$ cat config.mk
export PLATFORM = asap7
export DESIGN_NAME = spi_sram_target
export DESIGN_NICKNAME = d
export VERILOG_FILES = /design/src/rtl/spi_sram_pkg.sv /design/src/rtl/spi_sram_target_edge_sync.sv /design/src/rtl/spi_sram_target.sv
export SDC_FILE = /design/constraint.sdc
export NUM_CORES = 1
export LEC_CHECK = 0
export BUFFER_PORTS_ARGS = -buffer_cell BUFx2_ASAP7_75t_R
export CAP_MARGIN = 20
export CORE_MARGIN = 1
export CORE_UTILIZATION = 40
export CORNER = BC
export DETAILED_ROUTE_END_ITERATION = 16
export PLACE_DENSITY = 0.58
export SYNTH_ARGS = -nofsm -noshare
export SYNTH_HDL_FRONTEND = slang
export SYNTH_SLANG_ARGS = --single-unit
$ cat constraint.sdc
# times in ps, capacitances in fF
create_clock -name clk_i -period 261 [get_ports clk_i]
set_input_delay 13.05 -clock clk_i [delete_from_list [all_inputs] [get_ports clk_i]]
set_output_delay 13.05 -clock clk_i [all_outputs]
set_load 1 [all_outputs]
$ cat src/rtl/spi_sram_pkg.sv
// Shared constants, state encoding and write-packing helpers for the SPI SRAM link.
package spi_sram_pkg;

  localparam logic [7:0] SPI_WRITE_CMD = 8'h02;
  localparam logic [7:0] SPI_READ_CMD  = 8'h03;

  typedef enum logic [2:0] {
    ST_IDLE,
    ST_CMD,
    ST_ADDR,
    ST_RFETCH,
    ST_RDATA,
    ST_WDATA,
    ST_COMMIT,
    ST_IGNORE
  } tgt_state_e;

  // Byte enables for n complete bytes, filled from the top byte downwards.
  function automatic logic [3:0] wstrb_of(input logic [2:0] nbytes);
    logic [3:0] s;
    case (nbytes)
      3'd1:    s = 4'b1000;
      3'd2:    s = 4'b1100;
      3'd3:    s = 4'b1110;
      3'd4:    s = 4'b1111;
      default: s = 4'b0000;
    endcase
    return s;
  endfunction

  // Move the nbits most recently shifted bits to the top of the word and keep
  // only the complete bytes; a trailing partial byte falls below the mask.
  function automatic logic [31:0] walign(input logic [31:0] sr, input logic [5:0] nbits);
    logic [5:0]  sh;
    logic [31:0] mask;
    sh   = 6'd32 - nbits;
    mask = ~(32'hFFFF_FFFF >> {nbits[5:3], 3'b000});
    return (sr << sh) & mask;
  endfunction

endpackage

$ cat src/rtl/spi_sram_target_edge_sync.sv
// One SPI input: synchronizer chain plus optional rise/fall detect against one extra flop.
module spi_edge_sync #(
  parameter int STAGES  = 2,
  parameter bit EDGE_EN = 1'b1
) (
  input  logic clk_i,
  input  logic reset_i,
  input  logic d_i,
  output logic sync_o,
  output logic rise_o,
  output logic fall_o
);

  logic [STAGES-1:0] chain_q;

  // Shift the raw pin through the synchronizer chain.
  always_ff @(posedge clk_i) begin
    if (reset_i) chain_q <= '0;
    else         chain_q <= STAGES'({chain_q, d_i});
  end

  assign sync_o = chain_q[STAGES-1];

  if (EDGE_EN) begin : g_edge
    logic prev_q;
    // Remember last synchronized level so edges show up as one-cycle pulses.
    always_ff @(posedge clk_i) begin
      if (reset_i) prev_q <= 1'b0;
      else         prev_q <= sync_o;
    end
    assign rise_o = sync_o & ~prev_q;
    assign fall_o = ~sync_o & prev_q;
  end else begin : g_no_edge
    assign rise_o = 1'b0;
    assign fall_o = 1'b0;
  end

endmodule

$ cat src/rtl/spi_sram_target.sv
// SPI mode-0 target emulating a serial SRAM (0x02 write / 0x03 read) onto a word-memory port.
module spi_sram_target
  import spi_sram_pkg::*;
#(
  parameter int ADDR_W      = 24,
  parameter int SYNC_STAGES = 2
) (
  input  logic              clk_i,
  input  logic              reset_i,
  input  logic              sclk_i,
  input  logic              ce_i,
  input  logic              si_i,
  output logic              so_o,
  output logic              so_oe_o,
  output logic              mem_req_o,
  output logic              mem_we_o,
  output logic [ADDR_W-1:0] mem_addr_o,
  output logic [31:0]       mem_wdata_o,
  output logic [3:0]        mem_wstrb_o,
  input  logic [31:0]       mem_rdata_i,
  input  logic              mem_ack_i,
  output logic              cmd_err_o
);

  logic sclk_rise, sclk_fall, sclk_lvl_unused;
  logic ce_rise, ce_fall, ce_lvl_unused;
  logic si_s, si_rise_unused, si_fall_unused;

  spi_edge_sync #(.STAGES(SYNC_STAGES), .EDGE_EN(1'b1)) u_sync_sclk (
    .clk_i(clk_i), .reset_i(reset_i), .d_i(sclk_i),
    .sync_o(sclk_lvl_unused), .rise_o(sclk_rise), .fall_o(sclk_fall));

  spi_edge_sync #(.STAGES(SYNC_STAGES), .EDGE_EN(1'b1)) u_sync_ce (
    .clk_i(clk_i), .reset_i(reset_i), .d_i(ce_i),
    .sync_o(ce_lvl_unused), .rise_o(ce_rise), .fall_o(ce_fall));

  spi_edge_sync #(.STAGES(SYNC_STAGES), .EDGE_EN(1'b0)) u_sync_si (
    .clk_i(clk_i), .reset_i(reset_i), .d_i(si_i),
    .sync_o(si_s), .rise_o(si_rise_unused), .fall_o(si_fall_unused));

  tgt_state_e        state_q, state_d;
  logic [5:0]        cnt_q, cnt_d;
  logic [31:0]       sr_q, sr_d;
  logic              is_wr_q, is_wr_d;
  logic [31:0]       rd_q, rd_d;
  logic              so_q, so_d;
  logic              oe_q, oe_d;
  logic [ADDR_W-1:0] addr_q, addr_d;
  logic [31:0]       wdata_q, wdata_d;
  logic [3:0]        wstrb_q, wstrb_d;
  logic              cmd_err_q, cmd_err_d;
  logic              mem_req, mem_we;

  logic [7:0] cmd_w;
  logic       last_cmd, last_addr, shift_en;

  // Command byte as it stands once the current sampled bit is included.
  assign cmd_w     = {sr_q[6:0], si_s};
  assign last_cmd  = sclk_rise && (cnt_q == 6'd7);
  assign last_addr = sclk_rise && (cnt_q == 6'(ADDR_W - 1));

  // State register.
  always_ff @(posedge clk_i) begin
    if (reset_i) state_q <= ST_IDLE;
    else         state_q <= state_d;
  end

  // Next-state decode; a ce fall ends any transaction except a pending commit.
  always_comb begin
    state_d = state_q;
    case (state_q)
      ST_IDLE:   if (ce_rise) state_d = ST_CMD;
      ST_CMD:    if (last_cmd)
                   state_d = (cmd_w == SPI_WRITE_CMD || cmd_w == SPI_READ_CMD) ? ST_ADDR : ST_IGNORE;
      ST_ADDR:   if (last_addr) state_d = is_wr_q ? ST_WDATA : ST_RFETCH;
      ST_RFETCH: if (mem_ack_i) state_d = ST_RDATA;
      ST_COMMIT: if (mem_ack_i) state_d = ST_IDLE;
      default:   ;
    endcase
    if (ce_fall && state_q != ST_IDLE && state_q != ST_COMMIT)
      state_d = (state_q == ST_WDATA && cnt_q >= 6'd8) ? ST_COMMIT : ST_IDLE;
  end

  // Memory handshake and error pulse decoded from the current state.
  always_comb begin
    mem_req   = 1'b0;
    mem_we    = 1'b0;
    cmd_err_d = 1'b0;
    case (state_q)
      ST_CMD:    if (state_d == ST_IGNORE) cmd_err_d = 1'b1;
      ST_RFETCH: begin
        mem_req = 1'b1;
        // Read word not back before the first output bit is due.
        if (sclk_fall && !mem_ack_i && !ce_fall) cmd_err_d = 1'b1;
      end
      ST_COMMIT: begin
        mem_req = 1'b1;
        mem_we  = 1'b1;
      end
      default: ;
    endcase
  end

  // Datapath next values: serial shift-in, address/write capture, read shift-out.
  always_comb begin
    cnt_d   = cnt_q;
    sr_d    = sr_q;
    is_wr_d = is_wr_q;
    rd_d    = rd_q;
    so_d    = so_q;
    oe_d    = oe_q;
    addr_d  = addr_q;
    wdata_d = wdata_q;
    wstrb_d = wstrb_q;

    shift_en = sclk_rise && (state_q == ST_CMD || state_q == ST_ADDR ||
                             (state_q == ST_WDATA && cnt_q != 6'd32));
    if (shift_en) begin
      sr_d  = {sr_q[30:0], si_s};
      cnt_d = cnt_q + 6'd1;
    end
    // Each phase counts its own bits from zero.
    if (state_d != state_q) cnt_d = '0;

    if (state_q == ST_CMD && state_d == ST_ADDR)
      is_wr_d = (cmd_w == SPI_WRITE_CMD);
    if (state_q == ST_ADDR && (state_d == ST_WDATA || state_d == ST_RFETCH))
      addr_d = {sr_q[ADDR_W-2:0], si_s};
    if (state_q == ST_WDATA && state_d == ST_COMMIT) begin
      wdata_d = walign(sr_q, cnt_q);
      wstrb_d = wstrb_of(cnt_q[5:3]);
    end

    if (state_q == ST_RFETCH && mem_ack_i) begin
      rd_d = mem_rdata_i;
      // Ack landing on the deadline edge still makes it in time.
      if (sclk_fall) begin
        so_d = mem_rdata_i[31];
        rd_d = {mem_rdata_i[30:0], 1'b0};
        oe_d = 1'b1;
      end
    end else if (state_q == ST_RFETCH && sclk_fall) begin
      so_d = 1'b0;
      oe_d = 1'b1;
    end
    if (state_q == ST_RDATA && sclk_fall) begin
      so_d = rd_q[31];
      rd_d = {rd_q[30:0], 1'b0};
      oe_d = 1'b1;
    end

    if (ce_fall || state_q == ST_IDLE) begin
      so_d = 1'b0;
      oe_d = 1'b0;
    end
  end

  // Datapath registers.
  always_ff @(posedge clk_i) begin
    if (reset_i) begin
      cnt_q     <= '0;
      sr_q      <= '0;
      is_wr_q   <= 1'b0;
      rd_q      <= '0;
      so_q      <= 1'b0;
      oe_q      <= 1'b0;
      addr_q    <= '0;
      wdata_q   <= '0;
      wstrb_q   <= '0;
      cmd_err_q <= 1'b0;
    end else begin
      cnt_q     <= cnt_d;
      sr_q      <= sr_d;
      is_wr_q   <= is_wr_d;
      rd_q      <= rd_d;
      so_q      <= so_d;
      oe_q      <= oe_d;
      addr_q    <= addr_d;
      wdata_q   <= wdata_d;
      wstrb_q   <= wstrb_d;
      cmd_err_q <= cmd_err_d;
    end
  end

  assign so_o        = so_q & oe_q;
  assign so_oe_o     = oe_q;
  assign mem_req_o   = mem_req;
  assign mem_we_o    = mem_we;
  assign mem_addr_o  = addr_q;
  assign mem_wdata_o = wdata_q;
  assign mem_wstrb_o = wstrb_q;
  assign cmd_err_o   = cmd_err_q;

endmodule

==> impl_metrics.tcl, run 1 <==
set metrics [dict create \
    final-max-slew-violation-count 0 \
    fmax_mhz 3910 \
    finalSetupViolCount 0 \
    final_common_cell "BUFx2" \
    grt_util_all_layers 0.0866 \
    grt_first_pass_wirelength_mm 4.62 \
    clk_pin_slew_ps 14 \
    r2r_start "cnt_q[1]$_SDFFE_PP0P_" \
    synth_comb_area_leader "compound AO/OA/AOI/OAI gates" \
    syn-cell-area_um2 130 \
    num_vias 10131 \
    hold_depth 5 \
    synth_seq_cells 145 \
    power.leakage_nw 113 \
    cts_buffer_depth 2 \
    dp_hpwl_mm 2.05 \
    min_from "reset_i" \
    die_area_um2 402 \
    drc 0 \
    initial_utilization 0.406 \
    antenna_left 0 \
    die_w_um 20.0 \
    worstPathArrival_ps 308 \
    hold_ws_ps 7.34 \
    clock_latency_ps 64 \
    syn_area_per_cell_um2 0.121 \
    post-route-period-util 0.981 \
    synth-simple-area-share 0.250 \
    portBuffers 102 \
    utilization 0.485 \
    hp-class "input pin to flop" \
    syn_nets 1116 \
    worst_hold_path.endpoint "mem_wdata_o[16]$_SDFFE_PP0P_" \
    critPathMaxFanout 32 \
    synth_cells 1078 \
    async_flop_share 0 \
    routabilityCongestion 0.575 \
    ioPinCount 103 \
    setup-tns-final_ps 0 \
    start_kind "flop" \
    pre_cts_ws_ps 4.97 \
    core_um2 320 \
    grt_max_degree 56 \
    maxCapViolCount 0 \
    grt_pass1_vias 9255 \
    cts_tree "built" \
    synth_fa_ha_area_frac 0.00101 \
    yosysWarnings 1 \
    synth-seq-area-share 0.325 \
    p_per_area_nw_per_um2 13000 \
    cts_htree_levels 4 \
    final_nets 1314 \
    cts.sinks 145 \
    initialDrtViolationCount 258 \
    post_drt_wl_per_cell_um 2.03 \
    rr_worst_depth 9 \
    postPlaceCellArea_um2 141 \
    cp_data_required_time_ps 313 \
    end_kind "flop" \
    drt-total-wl_mm 2.89 \
    num_rows 66 \
    reg2reg_slack_ps 5 \
    worst_slack_ps 5.02 \
    clockRootBuffer "BUFx4" \
    drive_above_1_share 0.494 \
    rsz0062_at_grt "false" \
    syn2layout_area_growth_pct 19.5 \
    firstDrtPassIters 4 \
    die_y_um 20.0 \
    outcome "finished clean" \
    tightest_slew_ps 118 \
    synth_xor_area_frac 0.00986 \
    num_antenna_cells 0 \
    max_slew_margin 0.631 \
    fin_skew_ps 4.09 \
    grt_overflow 0 \
    crit_type "flop to flop" \
    yosysUniqueCellTypes 38 \
    viasPerCell 7.13 \
    hold_violations 0 \
    ir_drop_uv 5490 \
    cts_buffers 17 \
    ys.flop_type "DFFHQNx1" \
    finalCriticalPeriod_ps 256 \
    final_cell_mix "BUFx2 (200), DFFHQNx1 (143), OA211x2 (116)" \
    synth_compound_area_frac 0.320 \
    design_area_um2 156 \
    r2r-end "mem_wdata_o[29]$_SDFFE_PP0P_" \
]
## worst max-delay path, stage by stage (launching register included)
cell and delay [ps]:
DFFHQNx2 55, INVx1 12, BUFx6f 21, BUFx3 23
OA211x2 23, AO21x1 19, OA211x2 23, AO21x1 18
OR4x1 29, NAND3x1 14
## what timing repair did
action | in CTS | in global routing
gates resized for setup | 1 | 4
pin swaps | 0 | 0
hold endpoints to repair | 42 | 0
hold buffers | 98 | 0
setup endpoints to repair | 1 | 5
setup buffers | 0 | 0
## flip-flops by register name, summed over array words and instances, names as in the netlist, 2 cells and up
signal               cells
sr_q                    32
u_sync_sclk.chain_q      2
mem_addr_o              24
state_q                  3
u_sync_si.chain_q        2
cnt_q                    6
u_sync_ce.chain_q        2
mem_wdata_o             32
rd_q                    32
mem_wstrb_o              4
## per-layer routing
layer / wire [µm] / GRT usage / vias up
M2: 1370 / 0.234 / 5436
M7: 0 / 0 / -
M4: 197 / 0.0190 / 74
M1: - / - / 4168
M5: 79 / 0.0225 / 0
M3: 1240 / 0.150 / 453
M6: 0 / 0 / 0
## stage by stage
step	total power [W]	std cells
floorplan	0.00101	1078
global placement	0.00105	1291
detailed placement	0.00105	1291
CTS	0.00203	1421
global route	0.00207	1421
finish	0.00202	1421
## kinds of logic (layout without fill, tap and decap cells)
family / after synthesis / in the layout
xor+xnor: 8 / 8
compound gates: 356 / 356
simple gates: 361 / 361
fa+ha+maj: 1 / 1
buf+inv: 207 / 418
flops: 145 / 145
## synthesized netlist by cell type, types with 35 or more instances
library cell,count,share of area
AND2x2,46,0.031
AND3x1,49,0.033
AO21x1,42,0.028
AOI21x1,45,0.040
BUFx2,81,0.045
DFFHQNx1,145,0.32
INVx1,113,0.038
NAND2x1,90,0.060
NOR2x1,46,0.031
OA211x2,116,0.10
OA21x2,77,0.060
OA22x2,35,0.039
OR2x2,39,0.026
OR3x1,58,0.039
## worst max-delay path by stage
stage	startpoint	to	slack, ps	cells past startpoint
after floorplan	cnt_q[1]$_SDFFE_PP0P_	mem_addr_o[7]$_SDFFE_PP0P_	11	8
after global placement	cnt_q[1]$_SDFFE_PP0P_	cnt_q[2]$_SDFFE_PP0P_	8	9
after detailed placement	cnt_q[1]$_SDFFE_PP0P_	cnt_q[2]$_SDFFE_PP0P_	5	9
after CTS	cnt_q[1]$_SDFFE_PP0P_	mem_wdata_o[27]$_SDFFE_PP0P_	6	8
after global routing	cnt_q[1]$_SDFFE_PP0P_	mem_wdata_o[29]$_SDFFE_PP0P_	0.1	9
final	cnt_q[1]$_SDFFE_PP0P_	mem_wdata_o[29]$_SDFFE_PP0P_	5	9
## report_power, final
group          internal [W]  switching [W]  total (W)
Combinational     0.0000993      0.0000891   0.000188
Sequential         0.000857      0.0000112   0.000868
Clock              0.000534       0.000428   0.000962
## final cells by class
| type | count | area, µm² |
|---|---|---|
| sequential | 145 | 42.3 |
| fill | 1663 | 165 |
| tap | 132 | 3.85 |
| timing repair buffer | 272 | 21.5 |
| clock inverter | 12 | 2.73 |
| clock buffer | 20 | 4.48 |
| multi-input combinational | 726 | 75.7 |
| inverter | 114 | 5.02 |
Power figures use the tool's default switching activity.
==> inputs of run 2 (changes only) <==
--- a/config.mk
+++ b/config.mk
@@ -11,7 +11,7 @@
 export CORE_UTILIZATION = 40
 export CORNER = BC
 export DETAILED_ROUTE_END_ITERATION = 16
-export PLACE_DENSITY = 0.58
+export PLACE_DENSITY = 0.7
 export SYNTH_ARGS = -nofsm -noshare
 export SYNTH_HDL_FRONTEND = slang
 export SYNTH_SLANG_ARGS = --single-unit
==> impl_metrics.tcl, run 2 (synthesis gave the netlist of run 1 again) <==
set metrics [dict create \
    outcome "finished clean" \
    clk_pin_slew_ps 13 \
    drive_above_1_share 0.491 \
    post_drt_wl_per_cell_um 2.02 \
    cts_htree_levels 4 \
    design_area_um2 155 \
    hold_violations 0 \
    end_kind "flop" \
    crit_type "flop to flop" \
    cts.sinks 145 \
    drt-total-wl_mm 2.85 \
    rr_worst_depth 9 \
    multi_input_area_um2 76.1 \
    max_slew_margin 0.626 \
    crit_cells 9 \
    num_rows 66 \
    num_vias 10362 \
    utilization 0.485 \
    dp_hpwl_mm 1.97 \
    postPlaceCellArea_um2 140 \
    num_antenna_cells 0 \
    hold_ws_ps 6.28 \
    viasPerCell 7.36 \
    rsz0062_at_grt "true" \
    hp-class "input pin to flop" \
    cts_buffer_depth 2 \
    register_area_um2 42.3 \
    fin_skew_ps 6.76 \
    initialDrtViolationCount 345 \
    crit_top_cell "OA211x2" \
    die_area_um2 402 \
    routabilityCongestion 0.601 \
    p_per_area_nw_per_um2 13100 \
    final_nets 1301 \
    cp_num_buf_inv 2 \
    initial_utilization 0.406 \
    cts_buffers 17 \
    ioPinCount 103 \
    grt_pass1_vias 9329 \
    power.leakage_nw 113 \
    worst_slack_ps 2.75 \
    core_um2 320 \
    finalCriticalPeriod_ps 258 \
    drc 0 \
    finalSetupViolCount 0 \
    cts_tree "built" \
    reg2reg_slack_ps 3 \
    maxCapViolCount 0 \
    die_y_um 20.0 \
    grt_max_degree 65 \
    max_stage_delay_ps 46 \
    fill_cells 1588 \
    clock_latency_ps 67 \
    fmax_mhz 3870 \
    crit_path_top_delay_cell "DFFHQNx2" \
    portBuffers 102 \
    crit_chain "BUFx6f > BUFx12f > OR2x2 > OA211x2 > OR3x1 > OA211x2 > AO21x1 > OR4x1 > NAND3x1" \
    die_w_um 20.0 \
    cp_data_required_time_ps 312 \
    setup-tns-final_ps 0 \
    firstDrtPassIters 4 \
    critPathMaxFanout 29 \
    antenna_left 0 \
    critPathTopFamily "simple AND/OR/NAND/NOR gates" \
    syn2layout_area_growth_pct 19.4 \
    grt_overflow 0 \
    worstPathArrival_ps 309 \
    clockRootBuffer "BUFx4" \
    final_cell_mix "BUFx2 (198), DFFHQNx1 (143), OA211x2 (116)" \
    tightest_slew_ps 120 \
    hold_depth 6 \
    grt_util_all_layers 0.0859 \
    grt_first_pass_wirelength_mm 4.56 \
    final_common_cell "BUFx2" \
    start_kind "flop" \
    post-route-period-util 0.989 \
    final-max-slew-violation-count 0 \
    ir_drop_uv 5640 \
    pre_cts_ws_ps -4.45 \
]
==> run 2: power by group <==
group          switching [W]  internal, W  leakage [nW]
clock               0.000402     0.000578          5.80
sequential         0.0000112     0.000857          24.0
combinational      0.0000886    0.0000979          83.5
==> run 2: through the flow <==
| stage | total power (W) | cells |
|---|---|---|
| 2_1_floorplan | 0.00101 | 1078 |
| 3_3_place_gp | 0.00105 | 1273 |
| 3_5_place_dp | 0.00105 | 1273 |
| 4_1_cts | 0.00205 | 1402 |
| 5_1_grt | 0.00208 | 1408 |
| 6_report | 0.00204 | 1408 |
==> run 2: final timing paths <==
check	from	endpoint
hold / removal	si_i	u_sync_si.chain_q[0]$_SDFF_PP0_
setup / recovery	cnt_q[1]$_SDFFE_PP0P_	mem_wdata_o[29]$_SDFFE_PP0P_
setup reg to reg	cnt_q[1]$_SDFFE_PP0P_	mem_wdata_o[29]$_SDFFE_PP0P_
hold reg to reg	u_sync_sclk.chain_q[0]$_SDFF_PP0_	u_sync_sclk.chain_q[1]$_SDFF_PP0_
==> run 2: cell type report <==
cell class / count / area share
multi-input cells: 728 / 0.490
inverters: 114 / 0.0326
clock inverters: 10 / 0.0145
clock buffers: 22 / 0.0318
repair buffers: 257 / 0.134
flip-flops and latches: 145 / 0.272
well taps: 132 / 0.0248
==> run 2: repair_timing <==
item / CTS / global route
gates cloned: 0 / 2
pin swaps: 0 / 4
endpoints found under the setup margin: 12 / 19
setup buffers: 1 / 4
resized for setup: 2 / 11
hold buffers: 96 / 0
endpoints found under the hold margin: 38 / 0
==> run 2: per-layer routing <==
layer | routed length (µm) | GRT usage
M7 | 0 | 0
M6 | 0 | 0
M5 | 82 | 0.0256
M4 | 242 | 0.0233
M3 | 1270 | 0.151
M2 | 1250 | 0.222
==> run 2: worst reg2reg max path, delay by kind of cell (launching register included) <==
family	cells	stage delay (ps)
buffers and inverters	2	36
AND/OR/NAND/NOR	4	97
AO/OA/AOI/OAI	3	67
flip-flops	1	46
==> inputs of run 3 (changes only) <==
--- a/config.mk
+++ b/config.mk
@@ -8,10 +8,10 @@
 export BUFFER_PORTS_ARGS = -buffer_cell BUFx2_ASAP7_75t_R
 export CAP_MARGIN = 20
 export CORE_MARGIN = 1
-export CORE_UTILIZATION = 40
+export CORE_UTILIZATION = 60
 export CORNER = BC
 export DETAILED_ROUTE_END_ITERATION = 16
-export PLACE_DENSITY = 0.7
+export PLACE_DENSITY = 0.93
 export SYNTH_ARGS = -nofsm -noshare
 export SYNTH_HDL_FRONTEND = slang
 export SYNTH_SLANG_ARGS = --single-unit
==> impl_metrics.tcl, run 3 (synthesis gave the netlist of run 1 again) <==
set metrics [dict create \
    critPathCapture "mem_wdata_o[16]$_SDFFE_PP0P_" \
    startpoint "cnt_q[1]$_SDFFE_PP0P_" \
    die_area_um2 280 \
    crit_top_cell "OA211x2" \
    drt-total-wl_mm 2.83 \
    grt_max_degree 79 \
    worstPathArrival_ps 311 \
    core_um2 214 \
    r2r-end "mem_wdata_o[16]$_SDFFE_PP0P_" \
    initial_utilization 0.608 \
    final_common_cell "BUFx2" \
    crit_path_top_delay_cell "DFFHQNx2" \
    cts_buffers 17 \
    crit_chain "BUFx4f > OR2x2 > OA211x2 > OR3x1 > AND2x2 > OR4x1 > OA211x2 > AOI211x1" \
    m2_usage 0.293 \
    grt-busiest-layer "M2" \
    num_rows 54 \
    rsz0062_at_grt "true" \
    finalCriticalPeriod_ps 263 \
    gr-usage-m4 0.0305 \
    portBuffers 102 \
    grt_util_all_layers 0.119 \
    critPathMaxFanout 28 \
    final-max-slew-violation-count 0 \
    num_antenna_cells 0 \
    violations "setup timing" \
    drive_above_1_share 0.480 \
    m3_usage 0.228 \
    grt_overflow 0 \
    worst_slack_ps -1.74 \
    dp_hpwl_mm 1.86 \
    post_drt_wl_per_cell_um 2.08 \
    viasPerCell 7.82 \
    grt_first_pass_wirelength_mm 4.48 \
    end_kind "flop" \
    tightest_slew_ps 173 \
    hp-class "input pin to flop" \
    fmax_mhz 3810 \
    cts_buffer_depth 2 \
    ir_drop_uv 5960 \
    firstDrtPassIters 4 \
    grt_pass1_vias 9434 \
    syn2layout_area_growth_pct 15.3 \
    rr_worst_depth 8 \
    reg2reg_slack_ps -2 \
    hold_ws_ps 1.42 \
    cts.sinks 145 \
    max_slew_margin 0.459 \
    utilization 0.701 \
    cts_tree "built" \
    min_from "mem_rdata_i[25]" \
    final_nets 1280 \
    r2r_start "cnt_q[1]$_SDFFE_PP0P_" \
    p_total_w 0.00191 \
    p_per_area_nw_per_um2 12800 \
    pre_cts_ws_ps 2.08 \
    cp_num_buf_inv 1 \
    clock_latency_ps 65 \
    ioPinCount 103 \
    wl_m3_mm 1.35 \
    routabilityCongestion 0.598 \
    power.leakage_nw 109 \
    instances_no_fill 1363 \
    post-route-period-util 1.01 \
    initialDrtViolationCount 353 \
    die_y_um 16.7 \
    clockRootBuffer "BUFx4" \
    wl_m4_um 348 \
    cts_setup_buffers 0 \
    drt-m2-wl_mm 1.06 \
    final_cell_mix "BUFx2 (181), DFFHQNx1 (144), OA211x2 (116)" \
    outcome "complete, but fails checks" \
    finalSetupViolCount 1 \
    crit_type "flop to flop" \
    max_stage_delay_ps 53 \
    crit_cells 8 \
    num_vias 10659 \
    cts_htree_levels 4 \
    fin_skew_ps 5.20 \
    die_w_um 16.7 \
    hold_violations 0 \
    dp.cells 1253 \
    start_kind "flop" \
    drc 0 \
    cp_data_required_time_ps 309 \
    maxCapViolCount 0 \
    antenna_left 0 \
    clk_pin_slew_ps 12 \
    critPathTopFamily "simple AND/OR/NAND/NOR gates" \
]
run 3: per-stage QoR:
stage | cell area, µm² | setup TNS [ps]
2_1_floorplan | 130 | 0
3_3_place_gp | 139 | 0
5_1_grt | 150 | -8.21
3_5_place_dp | 139 | 0
4_1_cts | 150 | 0
6_report | 150 | -1.74
run 3: how the worst min path moves through the flow:
stage,end,slack [ps],cells past startpoint
final,rd_q[25]$_SDFFE_PP0P_,1,6
after global routing,rd_q[9]$_SDFFE_PP0P_,0.2,6
after CTS,rd_q[7]$_SDFFE_PP0P_,0.06,6
after detailed placement,u_sync_si.chain_q[0]$_SDFF_PP0_,27,2
after global placement,u_sync_si.chain_q[0]$_SDFF_PP0_,27,2
after floorplan,u_sync_ce.chain_q[0]$_SDFF_PP0_,15,1
run 3: worst reg2reg max path: stages, from the launching register on:
cell and delay (ps):
DFFHQNx2 53, BUFx4f 27, OR2x2 36, OA211x2 27, OR3x1 21, AND2x2 18
OR4x1 27, OA211x2 28, AOI211x1 11
run 3: report_power, final:
group          switching (W)  internal [W]  leakage [nW]
combinational      0.0000882     0.0000930          80.1
clock               0.000361      0.000502          4.89
sequential         0.0000115      0.000858          23.9
total               0.000461       0.00145           109
run 3: layout make-up:
cell class                      count  area, µm²
Clock inverter                     10      0.860
Tap cell                          108       3.15
Multi-Input combinational cell    726       75.7
Sequential cell                   145       42.3
Timing Repair Buffer              238       18.6
Clock buffer                       22       4.46
Inverter                          114       5.02
Fill cell                         973       64.1
run 3: timing repair:
| item | 4_1_cts | 5_1_grt |
|---|---|---|
| endpoints found under the setup margin | 0 | 11 |
| resized for setup | 0 | 3 |
| endpoints found under the hold margin | 41 | 7 |
| hold buffers | 71 | 7 |
run 3: per-layer routing:
metal | share of wire | up-vias
M3 | 0.48 | 833
M2 | 0.37 | 5620
M5 | 0.028 | 2
M1 | - | 4100
M4 | 0.12 | 102
M7 | 0 | -
M6 | 0 | 2
